`config.mk`:
```
export PLATFORM = asap7
export DESIGN_NAME = arb_mux_n_flat
export DESIGN_NICKNAME = d
export VERILOG_FILES = /design/src/rtl/mux_pkg.sv /design/src/rtl/arb_mux_n_if.sv /design/src/rtl/arb_mux_n_rr_pick.sv /design/src/rtl/arb_mux_n.sv /design/src/flat_wrapper.sv
export SDC_FILE = /design/constraint.sdc
export NUM_CORES = 1
export LEC_CHECK = 0
export BUFFER_PORTS_ARGS = -buffer_cell BUFx2_ASAP7_75t_R
export CAP_MARGIN = 20
export CORE_UTILIZATION = 50
export CORNER = TC
export CTS_CLUSTER_DIAMETER = 30
export DETAILED_ROUTE_END_ITERATION = 16
export PLACE_DENSITY = 0.95
export SKIP_CTS_REPAIR_TIMING = 1
export SLEW_MARGIN = 10
export SYNTH_ARGS = -nofsm -noshare
export SYNTH_HDL_FRONTEND = slang
export SYNTH_SLANG_ARGS = --single-unit
```
`constraint.sdc`:
```
# times in ps, capacitances in fF
create_clock -name clk -period 590 [get_ports clk]
set_clock_uncertainty 5 [all_clocks]
set_input_delay 118 -clock clk [delete_from_list [all_inputs] [get_ports clk]]
set_output_delay 118 -clock clk [all_outputs]
set_load 10 [all_outputs]
```
`src/rtl/mux_pkg.sv`:
```
// rtl/mux_pkg.sv - shared constants and helpers for arb_mux_n
package mux_pkg;

    localparam logic MODE_RR     = 1'b0;
    localparam logic MODE_MANUAL = 1'b1;

    function automatic int clog2(input int value);
        int r;
        r = 0;
        for (int i = 0; i < 31; i++) begin
            if ((1 << i) < value) begin
                r = i + 1;
            end
        end
        return r;
    endfunction

endpackage

```
`src/rtl/arb_mux_n_if.sv`:
```
// rtl/arb_mux_n_if.sv - request/response bundle between requesters, arb_mux_n and consumer
interface arb_mux_n_if #(
    parameter  int WIDTH = 32,
    parameter  int N     = 4,
    localparam int SEL_W = mux_pkg::clog2(N)
);

    logic                 mode;
    logic [SEL_W-1:0]     selector;
    logic [N*WIDTH-1:0]   in_data;
    logic [N-1:0]         in_valid;
    logic [N-1:0]         in_ready;
    logic [WIDTH-1:0]     out_data;
    logic                 out_valid;
    logic                 out_ready;
    logic [SEL_W-1:0]     out_sel;

    modport master (
        output mode, selector, in_data, in_valid, out_ready,
        input  in_ready, out_data, out_valid, out_sel
    );

    modport slave (
        input  mode, selector, in_data, in_valid, out_ready,
        output in_ready, out_data, out_valid, out_sel
    );

endinterface

```
`src/rtl/arb_mux_n_rr_pick.sv`:
```
// rtl/arb_mux_n_rr_pick.sv - combinational round-robin picker (rotate, priority-encode, un-rotate)
module rr_pick
    import mux_pkg::*;
#(
    parameter  int N     = 4,
    localparam int SEL_W = clog2(N)
) (
    input  logic [N-1:0]     req,
    input  logic [SEL_W-1:0] ptr,
    output logic [N-1:0]     grant,
    output logic [SEL_W-1:0] idx,
    output logic             any
);

    logic [N-1:0]     rot;
    logic [N-1:0]     rot_grant;
    logic [SEL_W-1:0] off;
    logic [SEL_W:0]   sum;

    always_comb begin
        // Doubling the vector turns the rotate into a plain shift; ptr is always < N.
        rot       = N'({req, req} >> ptr);
        rot_grant = '0;
        off       = '0;
        any       = 1'b0;
        for (int j = 0; j < N; j++) begin
            if (!any && rot[j]) begin
                any          = 1'b1;
                off          = SEL_W'(j);
                rot_grant[j] = 1'b1;
            end
        end

        grant = N'(({rot_grant, rot_grant} << ptr) >> N);

        sum = {1'b0, ptr} + {1'b0, off};
        if (sum >= (SEL_W + 1)'(N)) begin
            sum = sum - (SEL_W + 1)'(N);
        end
        idx = sum[SEL_W-1:0];
    end

endmodule

```
`src/rtl/arb_mux_n.sv`:
```
// rtl/arb_mux_n.sv - registered N-to-1 mux with manual select or round-robin arbitration
module arb_mux_n
    import mux_pkg::*;
#(
    parameter  int WIDTH = 32,
    parameter  int N     = 4,
    localparam int SEL_W = clog2(N)
) (
    input  logic     clk,
    input  logic     rst,
    arb_mux_n_if.slave bus
);

    logic [WIDTH-1:0] data_q;
    logic             valid_q;
    logic [SEL_W-1:0] sel_q;
    logic [SEL_W-1:0] ptr_q;

    logic             is_manual;
    logic             load_en;
    logic             sel_ok;
    logic             has_grant;
    logic             xfer;
    logic [N-1:0]     man_grant;
    logic [N-1:0]     rr_grant;
    logic [N-1:0]     grant;
    logic [SEL_W-1:0] rr_idx;
    logic [SEL_W-1:0] grant_idx;
    logic [SEL_W-1:0] ptr_next;
    logic             rr_any;
    logic [WIDTH-1:0] grant_data;

    rr_pick #(.N(N)) u_rr_pick (
        .req   (bus.in_valid),
        .ptr   (ptr_q),
        .grant (rr_grant),
        .idx   (rr_idx),
        .any   (rr_any)
    );

    always_comb begin
        is_manual = (bus.mode == MODE_MANUAL);
        load_en   = !valid_q || bus.out_ready;

        // Out-of-range selectors decode to no grant rather than indexing past in_valid.
        sel_ok    = (int'(bus.selector) < N);
        man_grant = sel_ok ? ((N'(1) << bus.selector) & bus.in_valid) : '0;

        if (is_manual) begin
            grant     = man_grant;
            grant_idx = bus.selector;
            has_grant = |man_grant;
        end else begin
            grant     = rr_grant;
            grant_idx = rr_idx;
            has_grant = rr_any;
        end

        xfer         = !rst && load_en && has_grant;
        bus.in_ready = xfer ? grant : '0;

        grant_data = '0;
        for (int i = 0; i < N; i++) begin
            if (grant[i]) begin
                grant_data = bus.in_data[i*WIDTH +: WIDTH];
            end
        end

        ptr_next = (int'(rr_idx) == N - 1) ? '0 : rr_idx + 1'b1;
    end

    always_ff @(posedge clk) begin
        if (rst) begin
            data_q  <= '0;
            valid_q <= 1'b0;
            sel_q   <= '0;
            ptr_q   <= '0;
        end else if (xfer) begin
            data_q  <= grant_data;
            valid_q <= 1'b1;
            sel_q   <= grant_idx;
            if (!is_manual) begin
                ptr_q <= ptr_next;
            end
        end else if (valid_q && bus.out_ready) begin
            valid_q <= 1'b0;
        end
    end

    assign bus.out_data  = data_q;
    assign bus.out_valid = valid_q;
    assign bus.out_sel   = sel_q;

endmodule
```
`src/flat_wrapper.sv`:
```
// flat-port wrapper written by rule: the top's interface ports become plain ports
module arb_mux_n_flat import mux_pkg::*;
#(
    parameter  int WIDTH = 32,
    parameter  int N     = 4,
    localparam int SEL_W = clog2(N)
)
  (clk, rst, bus_mode, bus_selector, bus_in_data, bus_in_valid, bus_out_ready, bus_in_ready, bus_out_data, bus_out_valid, bus_out_sel);
  arb_mux_n_if #(.WIDTH(WIDTH), .N(N)) bus_i ();
  input  logic clk;
  input  logic rst;
  input wire logic [$bits(bus_i.mode)-1:0] bus_mode;
  input wire logic [$bits(bus_i.selector)-1:0] bus_selector;
  input wire logic [$bits(bus_i.in_data)-1:0] bus_in_data;
  input wire logic [$bits(bus_i.in_valid)-1:0] bus_in_valid;
  input wire logic [$bits(bus_i.out_ready)-1:0] bus_out_ready;
  output wire logic [$bits(bus_i.in_ready)-1:0] bus_in_ready;
  output wire logic [$bits(bus_i.out_data)-1:0] bus_out_data;
  output wire logic [$bits(bus_i.out_valid)-1:0] bus_out_valid;
  output wire logic [$bits(bus_i.out_sel)-1:0] bus_out_sel;
  assign bus_i.mode = bus_mode;
  assign bus_i.selector = bus_selector;
  assign bus_i.in_data = bus_in_data;
  assign bus_i.in_valid = bus_in_valid;
  assign bus_i.out_ready = bus_out_ready;
  assign bus_in_ready = bus_i.in_ready;
  assign bus_out_data = bus_i.out_data;
  assign bus_out_valid = bus_i.out_valid;
  assign bus_out_sel = bus_i.out_sel;
  arb_mux_n #(.WIDTH(WIDTH), .N(N)) u_core (.clk(clk), .rst(rst), .bus(bus_i));
endmodule
```
==> flow_summary.toml, run 1 <==
[clock_network]
cts.root.buffer_cell = "BUFx2"
cts_sinks = 37
htree_levels = 2
cts.path.max_buffers = 2
clk_latency_ps = 51
clkTransAtPathRegs_ps = 32
cts_buffers = 5
tritoncts = "built"

[place]
dp_slack_ps = 110.6
io_buffers = 176
dp_cells = 531
placement.cell_area_um2 = 52.11
routabilityCongestion = 0.5400
dp_hpwl_um = 871.2

[min_path]
hp-class = "reg -> reg"
hold-path-cell-count = 2
min_to = "u_core.bus.out_data[27]"
hold_path_startpoint = "u_core.bus.out_data[27]"

[worst_setup_path]
critPathKind = "in -> out"
r2r-start = "u_core.ptr_q[1]"
critPathTopFamily = "buffers and inverters"
timing.rr.end = "u_core.bus.out_data[28]"
crit_slowest_cell = "INVx1"
cpMostUsedCell = "BUFx2"
r2r_cells = 7
max_stage_delay_ps = 51
critPathMaxFanout = 13
critPathRequiredTime_ps = 467
r2r_setup_slack_ps = 187
crit_arrival_ps = 360
critPathLaunchType = "input port"
worstSetupEndpointType = "primary output"
cp_cell_sequence = "BUFx2, INVx1, NOR2x1, AO221x1, AOI21x1, AND3x1, BUFx2"
worst-path-buf-inv = 3

[floorplan]
row_count = 32
core_um2 = 76.05
pin_count = 177
initial_core_util_pct = 51.86
fp.dieArea_um2 = 118.4
die_w_um = 10.88
die_h_um = 10.88

[layout]
fin_util_pct = 69.25
layout_commonest_cell = "BUFx2"
area_growth_pct = 33.53
fill_cells = 400
nets = 612
final_area_um2 = 52.66
diodes = 0
stdcell_count = 538
mostFrequentLayoutCells = "182 x BUFx2, 44 x INVx1, 40 x AO21x1"
drive_gt1_share_pct = 44.30

[route]
vias_per_cell = 7.405
drc = 0
wirelength_um = 1114
vias = 3984
antenna_left = 0
drt_pass1_iterations = 5
drt_iter0_drc = 127
wl_per_cell_um = 2.071

[synth]
ys_ff_latch = 37
avgSynthCellArea_um2 = 0.1232
synthesis.nets = 458
yosysWarnings = 1
ys_types = 23
synth_area_um2 = 39.44
ys_seq_area_share_pct = 27.36
netlist_instances = 320

[timing]
hold_viol = 0
fin_setup_tns_ps = 0
fin_hold_ws_ps = 64.09
drv_slew = 0
tightestPinTransition_ps = 165.1
period_minus_slack_ps = 482.5
max_clock_freq_mhz = 2073
max-slew-margin-rel_pct = 48.41
rsz0062_at_grt = "no"
min_period_over_period_pct = 81.78
setup_viol = 0
finalWorstSetupSlack_ps = 107.5

[global_routing]
grt_max_degree = 74
grt_pass1_vias = 3933
grt_pass1_wl_um = 1762
grtUsageTotal_pct = 11.11
grt-ovfl-total = 0

[power_and_ir_drop]
power.leakage_nw = 41.00
power_uw = 254.3
max-vdd-ir-drop_uv = 1376
powerDensity_nw_per_um2 = 4829

[outcome]
outcome = "finished, final reports clean"

[job]
maxCapViolCount = 0
==> cells by family (layout without fill, tap and decap cells) <==
family	count (synthesis)	in the layout	synth area share [%]
AOI/OAI and AO/OA	126	126	36.86
buffers and inverters	79	233	11.50
xor gates and xnor gates	1	1	0.4067
and+or+nand+nor	77	77	23.88
DFF	37	37	27.36
==> registers in the layout, summed over array words and instances (netlist names) <==
register	count
u_core.bus.out_data	32
u_core.bus.out_sel	2
u_core.ptr_q	2
u_core.bus.out_valid	1
==> cell type report <==
| class | count | area [µm²] | share of cell area, % |
|---|---|---|---|
| multi-input cells | 204 | 24.12 | 45.79 |
| repair buffers | 182 | 13.41 | 25.47 |
| flip-flops and latches | 37 | 10.79 | 20.49 |
| inverters | 44 | 1.925 | 3.654 |
| clock buffers | 7 | 0.5540 | 1.052 |
| well taps | 64 | 1.866 | 3.544 |
==> worst max-delay path by stage <==
stage,slack (ps),from,depth (start not counted),end
floorplan,117,bus_in_valid[3],8,bus_in_ready[0]
global placement,117,bus_mode,7,bus_in_ready[3]
detailed placement,111,bus_mode,7,bus_in_ready[3]
CTS,110,bus_mode,7,bus_in_ready[3]
global route,100,u_core.ptr_q[1],6,bus_in_ready[3]
finish,107,bus_mode,7,bus_in_ready[3]
==> power by group <==
| part | total (mW) | internal [mW] | switching (mW) |
|---|---|---|---|
| Clock | 0.0365 | 0.0134 | 0.0231 |
| Sequential | 0.0973 | 0.0888 | 0.00853 |
| Combinational | 0.120 | 0.0462 | 0.0742 |
==> Yosys cell counts <==
cell	n	area, µm²
XNOR2x2	1	0.1604
OR2x2	3	0.2624
OAI21x1	3	0.3499
AOI21x1	3	0.3499
AOI211x1	1	0.1750
NAND2x1	5	0.4374
BUFx3	4	0.3499
AO32x1	34	3.966
AND5x1	2	0.2333
DFFHQNx1	37	10.79
NAND3x1	1	0.1604
OA21x2	5	0.5103
BUFx2	31	2.260
AND2x2	7	0.6124
AND3x1	7	0.6124
OR3x1	6	0.5249
OA211x2	5	0.5832
AO221x1	35	5.103
AND4x1	5	0.5103
NOR3x1	34	5.453
AO21x1	40	3.499
INVx1	44	1.925
NOR2x1	7	0.6124
==> per-layer routing <==
layer	vias up	global-route usage [%]	wire, µm
M1	1521	-	-
M2	1951	21.89	339
M3	408	21.94	502
M6	0	0	0
M5	0	5.833	100
M7	-	0	0
M4	104	4.748	171
==> worst min-delay path: cells and delay by family, from the launching register on <==
family | cells | cell delay (ps)
AOI/OAI and AO/OA | 1 | 18
DFF | 1 | 57
and+or+nand+nor | 1 | 13
(Power assumes the default switching activity.)
==> inputs of run 2 (changes only) <==
--- a/config.mk
+++ b/config.mk
@@ -7,11 +7,11 @@
 export LEC_CHECK = 0
 export BUFFER_PORTS_ARGS = -buffer_cell BUFx2_ASAP7_75t_R
 export CAP_MARGIN = 20
-export CORE_UTILIZATION = 50
+export CORE_UTILIZATION = 46
 export CORNER = TC
 export CTS_CLUSTER_DIAMETER = 30
 export DETAILED_ROUTE_END_ITERATION = 16
-export PLACE_DENSITY = 0.95
+export PLACE_DENSITY = 0.9
 export SKIP_CTS_REPAIR_TIMING = 1
 export SLEW_MARGIN = 10
 export SYNTH_ARGS = -nofsm -noshare
==> constraint.sdc (replaced) <==
# times in ps, capacitances in fF
create_clock -name clk -period 460 [get_ports clk]
set_clock_uncertainty 5 [all_clocks]
set_input_delay 92 -clock clk [delete_from_list [all_inputs] [get_ports clk]]
set_output_delay 92 -clock clk [all_outputs]
set_load 10 [all_outputs]
==> run 2 against run 1 <==
  * Final area is 0.47% higher
  * Final cell count is 0.74% higher
  * Die area grew 7.1%
  * Wire length fell by 1.1%
  * Largest cell class unchanged
==> flow_summary.toml, run 2 (same netlist as run 1, synthesis figures left out) <==
[outcome]
outcome = "finished, final reports clean"

[clock_network]
htree_levels = 2
cts.path.max_buffers = 2
clk_latency_ps = 51
cts_sinks = 37
tritoncts = "built"
cts.root.buffer_cell = "BUFx2"
clkTransAtPathRegs_ps = 33
cts_buffers = 5

[route]
wl_per_cell_um = 2.033
wl_m2_um = 349
vias = 3839
antenna_left = 0
m4WireLength_um = 174
drt_pass1_iterations = 6
drc = 0
vias_per_cell = 7.083
drt_iter0_drc = 167
dr_wl_m3_um = 505
wirelength_um = 1102

[worst_setup_path]
crit_slowest_cell = "DFFHQNx1"
critPathKind = "reg -> out"
critPathTopFamily = "flip-flops"
r2r_cells = 7
crit_start = "u_core.ptr_q[0]"
critPathMaxFanout = 13
crit_arrival_ps = 346
worstSetupEndpointType = "primary output"
max_stage_delay_ps = 105
cp_cell_sequence = "INVx1, OA211x2, AOI211x1, AOI21x1, AND2x2, BUFx2"
timing.rr.end = "u_core.bus.out_data[28]"
r2r-start = "u_core.ptr_q[0]"
worst-path-buf-inv = 2
r2r_setup_slack_ps = 72
critPathRequiredTime_ps = 363
critPathLaunchType = "flop"

[layout]
stdcell_count = 542
diodes = 0
nets = 614
area_growth_pct = 34.16
layout_commonest_cell = "BUFx2"
final_area_um2 = 52.91
mostFrequentLayoutCells = "182 x BUFx2, 44 x INVx1, 40 x AO21x1"
fin_util_pct = 64.69
largest_reg_flops = 32
drive_gt1_share_pct = 44.75
fill_cells = 472

[power_and_ir_drop]
power.leakage_nw = 41.26
power_uw = 326.0
powerDensity_nw_per_um2 = 6162
max-vdd-ir-drop_uv = 1570

[min_path]
hold_path_startpoint = "bus_out_ready"
hold-path-cell-count = 3
hp-class = "in -> reg"
min_to = "u_core.bus.out_valid"

[place]
dp_cells = 535
io_buffers = 176
routabilityCongestion = 0.5456
dp_slack_ps = 50.51
dp_hpwl_um = 861
placement.cell_area_um2 = 52.34

[timing]
min_period_over_period_pct = 96.40
setup_viol = 0
period_minus_slack_ps = 443.5
rsz0062_at_grt = "no"
fin_hold_ws_ps = 59.31
tightestPinTransition_ps = 162.7
drv_slew = 0
max_clock_freq_mhz = 2255
hold_viol = 0
finalWorstSetupSlack_ps = 16.55
max-slew-margin-rel_pct = 49.17
fin_setup_tns_ps = 0

[floorplan]
die_h_um = 11.26
die_w_um = 11.26
row_count = 33
fp.dieArea_um2 = 126.8
pin_count = 177
core_um2 = 81.79
initial_core_util_pct = 48.22

[global_routing]
grtUsageTotal_pct = 10.38
grt-ovfl-total = 0
grt_pass1_vias = 3897
grt_pass1_wl_um = 1739
grt_max_degree = 74

[job]
maxCapViolCount = 0
==> run 2: report_power, final <==
part / total [mW] / internal [mW] / switching [mW]
combinational: 0.154 / 0.0596 / 0.0947
sequential: 0.125 / 0.114 / 0.0110
clock: 0.0468 / 0.0172 / 0.0296
==> run 2: tightest hold or removal path, stage by stage <==
cell	delay [ps]
BUFx2	13
NOR2x1	9
AO21x1	20
==> run 2: how the worst max path moves through the flow <==
stage	slack, ps	cells after the start	endpoint
after floorplan	39	8	bus_in_ready[0]
after global placement	55	8	u_core.ptr_q[1]
after detailed placement	51	8	u_core.ptr_q[1]
after CTS	7	6	bus_in_ready[3]
after global routing	4	6	bus_in_ready[2]
final	17	6	bus_in_ready[2]
==> run 2: cell type report <==
cell class / instances / area [µm²] / area share [%]
multi-input combinational: 204 / 24.12 / 45.58
sequential: 37 / 10.80 / 20.42
clock buffer: 7 / 0.5540 / 1.047
timing repair buffer: 184 / 13.59 / 25.68
inverter: 44 / 1.925 / 3.637
tap: 66 / 1.925 / 3.637
==> run 2: per-layer routing <==
metal  up-vias  share of wire, %  global-route usage [%]
M1        1525                 -                       -
M2        1892                32                   21.81
M3         331                46                   20.51
M4          91                16                   4.842
M5           0               6.6                   3.552
M6           0                 0                       0
M7           -                 0                       0
==> inputs of run 3 (changes only) <==
--- a/config.mk
+++ b/config.mk
@@ -7,11 +7,11 @@
 export LEC_CHECK = 0
 export BUFFER_PORTS_ARGS = -buffer_cell BUFx2_ASAP7_75t_R
 export CAP_MARGIN = 20
-export CORE_UTILIZATION = 46
+export CORE_UTILIZATION = 50
 export CORNER = TC
 export CTS_CLUSTER_DIAMETER = 30
 export DETAILED_ROUTE_END_ITERATION = 16
-export PLACE_DENSITY = 0.9
+export PLACE_DENSITY = 0.95
 export SKIP_CTS_REPAIR_TIMING = 1
 export SLEW_MARGIN = 10
 export SYNTH_ARGS = -nofsm -noshare
==> constraint.sdc (replaced) <==
# times in ps, capacitances in fF
create_clock -name clk -period 542 [get_ports clk]
set_clock_uncertainty 5 [all_clocks]
set_input_delay 108.4 -clock clk [delete_from_list [all_inputs] [get_ports clk]]
set_output_delay 108.4 -clock clk [all_outputs]
set_load 10 [all_outputs]
==> run 3 against run 2 <==
  * Worst setup slack improved by 49 ps
  * Final area rose by 0.41%
  * Power shrank 11%
  * Combinational power decreased by 15%
  * Non-clock buffer count stayed put
  * Highest routed layer unchanged
==> flow_summary.toml, run 3 (same netlist as run 1, synthesis figures left out) <==
[worst_setup_path]
crit_slowest_cell = "DFFHQNx1"
r2r_cells = 7
critPathLaunchType = "flop"
worst-path-buf-inv = 1
critPathRequiredTime_ps = 429
critPathTopFamily = "flip-flops"
max_stage_delay_ps = 104
critPathMaxFanout = 14
r2r_setup_slack_ps = 134
timing.rr.end = "u_core.ptr_q[1]"
cp_cell_sequence = "NOR2x1, AO32x1, AO21x1, AOI21x1, AND3x1, BUFx2"
worstSetupEndpointType = "primary output"
crit_arrival_ps = 363
critPathKind = "reg -> out"
r2r-start = "u_core.ptr_q[1]"

[job]
maxCapViolCount = 0

[power_and_ir_drop]
clkPwrFrac_pct = 18.2
comb_power_share_pct = 45.3
powerDensity_nw_per_um2 = 5462
power.leakage_nw = 41.69
intPower_uw = 173.8
net-switching-power_uw = 116.4
max-vdd-ir-drop_uv = 1987
power_uw = 290.2
swShare_pct = 40.09
sequentialPowerShare_pct = 36.5

[layout]
mostFrequentLayoutCells = "182 x BUFx2, 44 x INVx1, 40 x AO21x1"
nets = 614
layout_commonest_cell = "BUFx2"
fill_cells = 404
diodes = 0
area_growth_pct = 34.71
drive_gt1_share_pct = 44.65
largest_reg_flops = 32

[timing]
drv_slew = 0
hold_viol = 0
min_period_over_period_pct = 87.84
period_minus_slack_ps = 476.1
max-slew-margin-rel_pct = 44.40
rsz0062_at_grt = "no"
finalWorstSetupSlack_ps = 65.89
setup_viol = 0
tightestPinTransition_ps = 177.9
max_clock_freq_mhz = 2100
fin_setup_tns_ps = 0

[clock_network]
cts_buffers = 5
tritoncts = "built"
clkTransAtPathRegs_ps = 33
cts.path.max_buffers = 2
cts_sinks = 37
htree_levels = 2
cts.root.buffer_cell = "BUFx2"
clk_latency_ps = 51

[route]
vias = 3952
antenna_left = 0
wirelength_um = 1120
drt_iter0_drc = 165
drt_pass1_iterations = 4
wl_per_cell_um = 2.070
vias_per_cell = 7.305
drc = 0

[floorplan]
initial_core_util_pct = 51.86
die_h_um = 10.88
die_w_um = 10.88
core_um2 = 76.05
fp.dieArea_um2 = 118.4
row_count = 32
pin_count = 177

[place]
routabilityCongestion = 0.5469
io_buffers = 176
dp_hpwl_um = 863.7
dp_slack_ps = 99.35

[min_path]
hold_path_startpoint = "u_core.bus.out_data[19]"
hp-class = "reg -> reg"
hold-path-cell-count = 2
min_to = "u_core.bus.out_data[19]"

[global_routing]
grtUsageTotal_pct = 11.22
grt_pass1_wl_um = 1761
grt_max_degree = 74
grt_pass1_vias = 3807
grt-ovfl-total = 0

[outcome]
outcome = "finished, final reports clean"
==> run 3: worst reg2reg max path: stages (launching register included) <==
cell      delay, ps
DFFHQNx1        104
NOR2x1           43
AO32x1           42
AO21x1           25
AOI21x1          26
BUFx6f           64
AND5x1           70
OA21x2           23
==> run 3: power groups by stage <==
stage | clock (mW) | sequential (mW) | combinational [mW]
floorplan | 0 | 0.108 | 0.0998
global placement | 0 | 0.109 | 0.130
detailed placement | 0 | 0.110 | 0.131
CTS | 0.0529 | 0.106 | 0.131
global route | 0.0558 | 0.107 | 0.136
finish | 0.0527 | 0.106 | 0.131
==> run 3: cell type report <==
cell class / instances / area, µm² / area share (%)
clock buffer: 8 / 0.8456 / 1.592
inverter: 44 / 1.925 / 3.622
multi-input combinational: 204 / 24.12 / 45.39
sequential: 37 / 10.79 / 20.31
tap: 64 / 1.866 / 3.513
timing repair buffer: 184 / 13.59 / 25.58
==> run 3: layer usage <==
metal  track usage (%)  wire [µm]  vias to the layer above
M1                   -          -                     1526
M5               5.694        101                        0
M3               21.68        503                      376
M6                   0          0                        0
M7                   0          0                        -
M4               4.447        163                      107
M2               23.12        352                     1943
==> run 3: worst max-delay path by stage <==
| stage | from | end | slack (ps) | depth (start not counted) |
|---|---|---|---|---|
| after floorplan | bus_in_valid[3] | bus_in_ready[0] | 88 | 8 |
| after global placement | bus_in_valid[3] | bus_in_ready[3] | 106 | 7 |
| after detailed placement | bus_in_valid[3] | bus_in_ready[3] | 99 | 7 |
| after CTS | u_core.ptr_q[1] | bus_in_ready[3] | 69 | 6 |
| after global routing | u_core.ptr_q[1] | bus_in_ready[3] | 55 | 6 |
| final | u_core.ptr_q[1] | bus_in_ready[3] | 66 | 6 |
==> run 3: stage by stage <==
stage	std cells	util, %	instance area [µm²]	hold WS (ps)
final	541	69.86	53.13	64.33
after global routing	541	69.86	53.13	66.52
after CTS	541	69.86	53.13	64.37
after detailed placement	533	68.75	52.28	65.44
after global placement	533	68.75	52.28	65.03
after floorplan	320	-	39.44	63.98
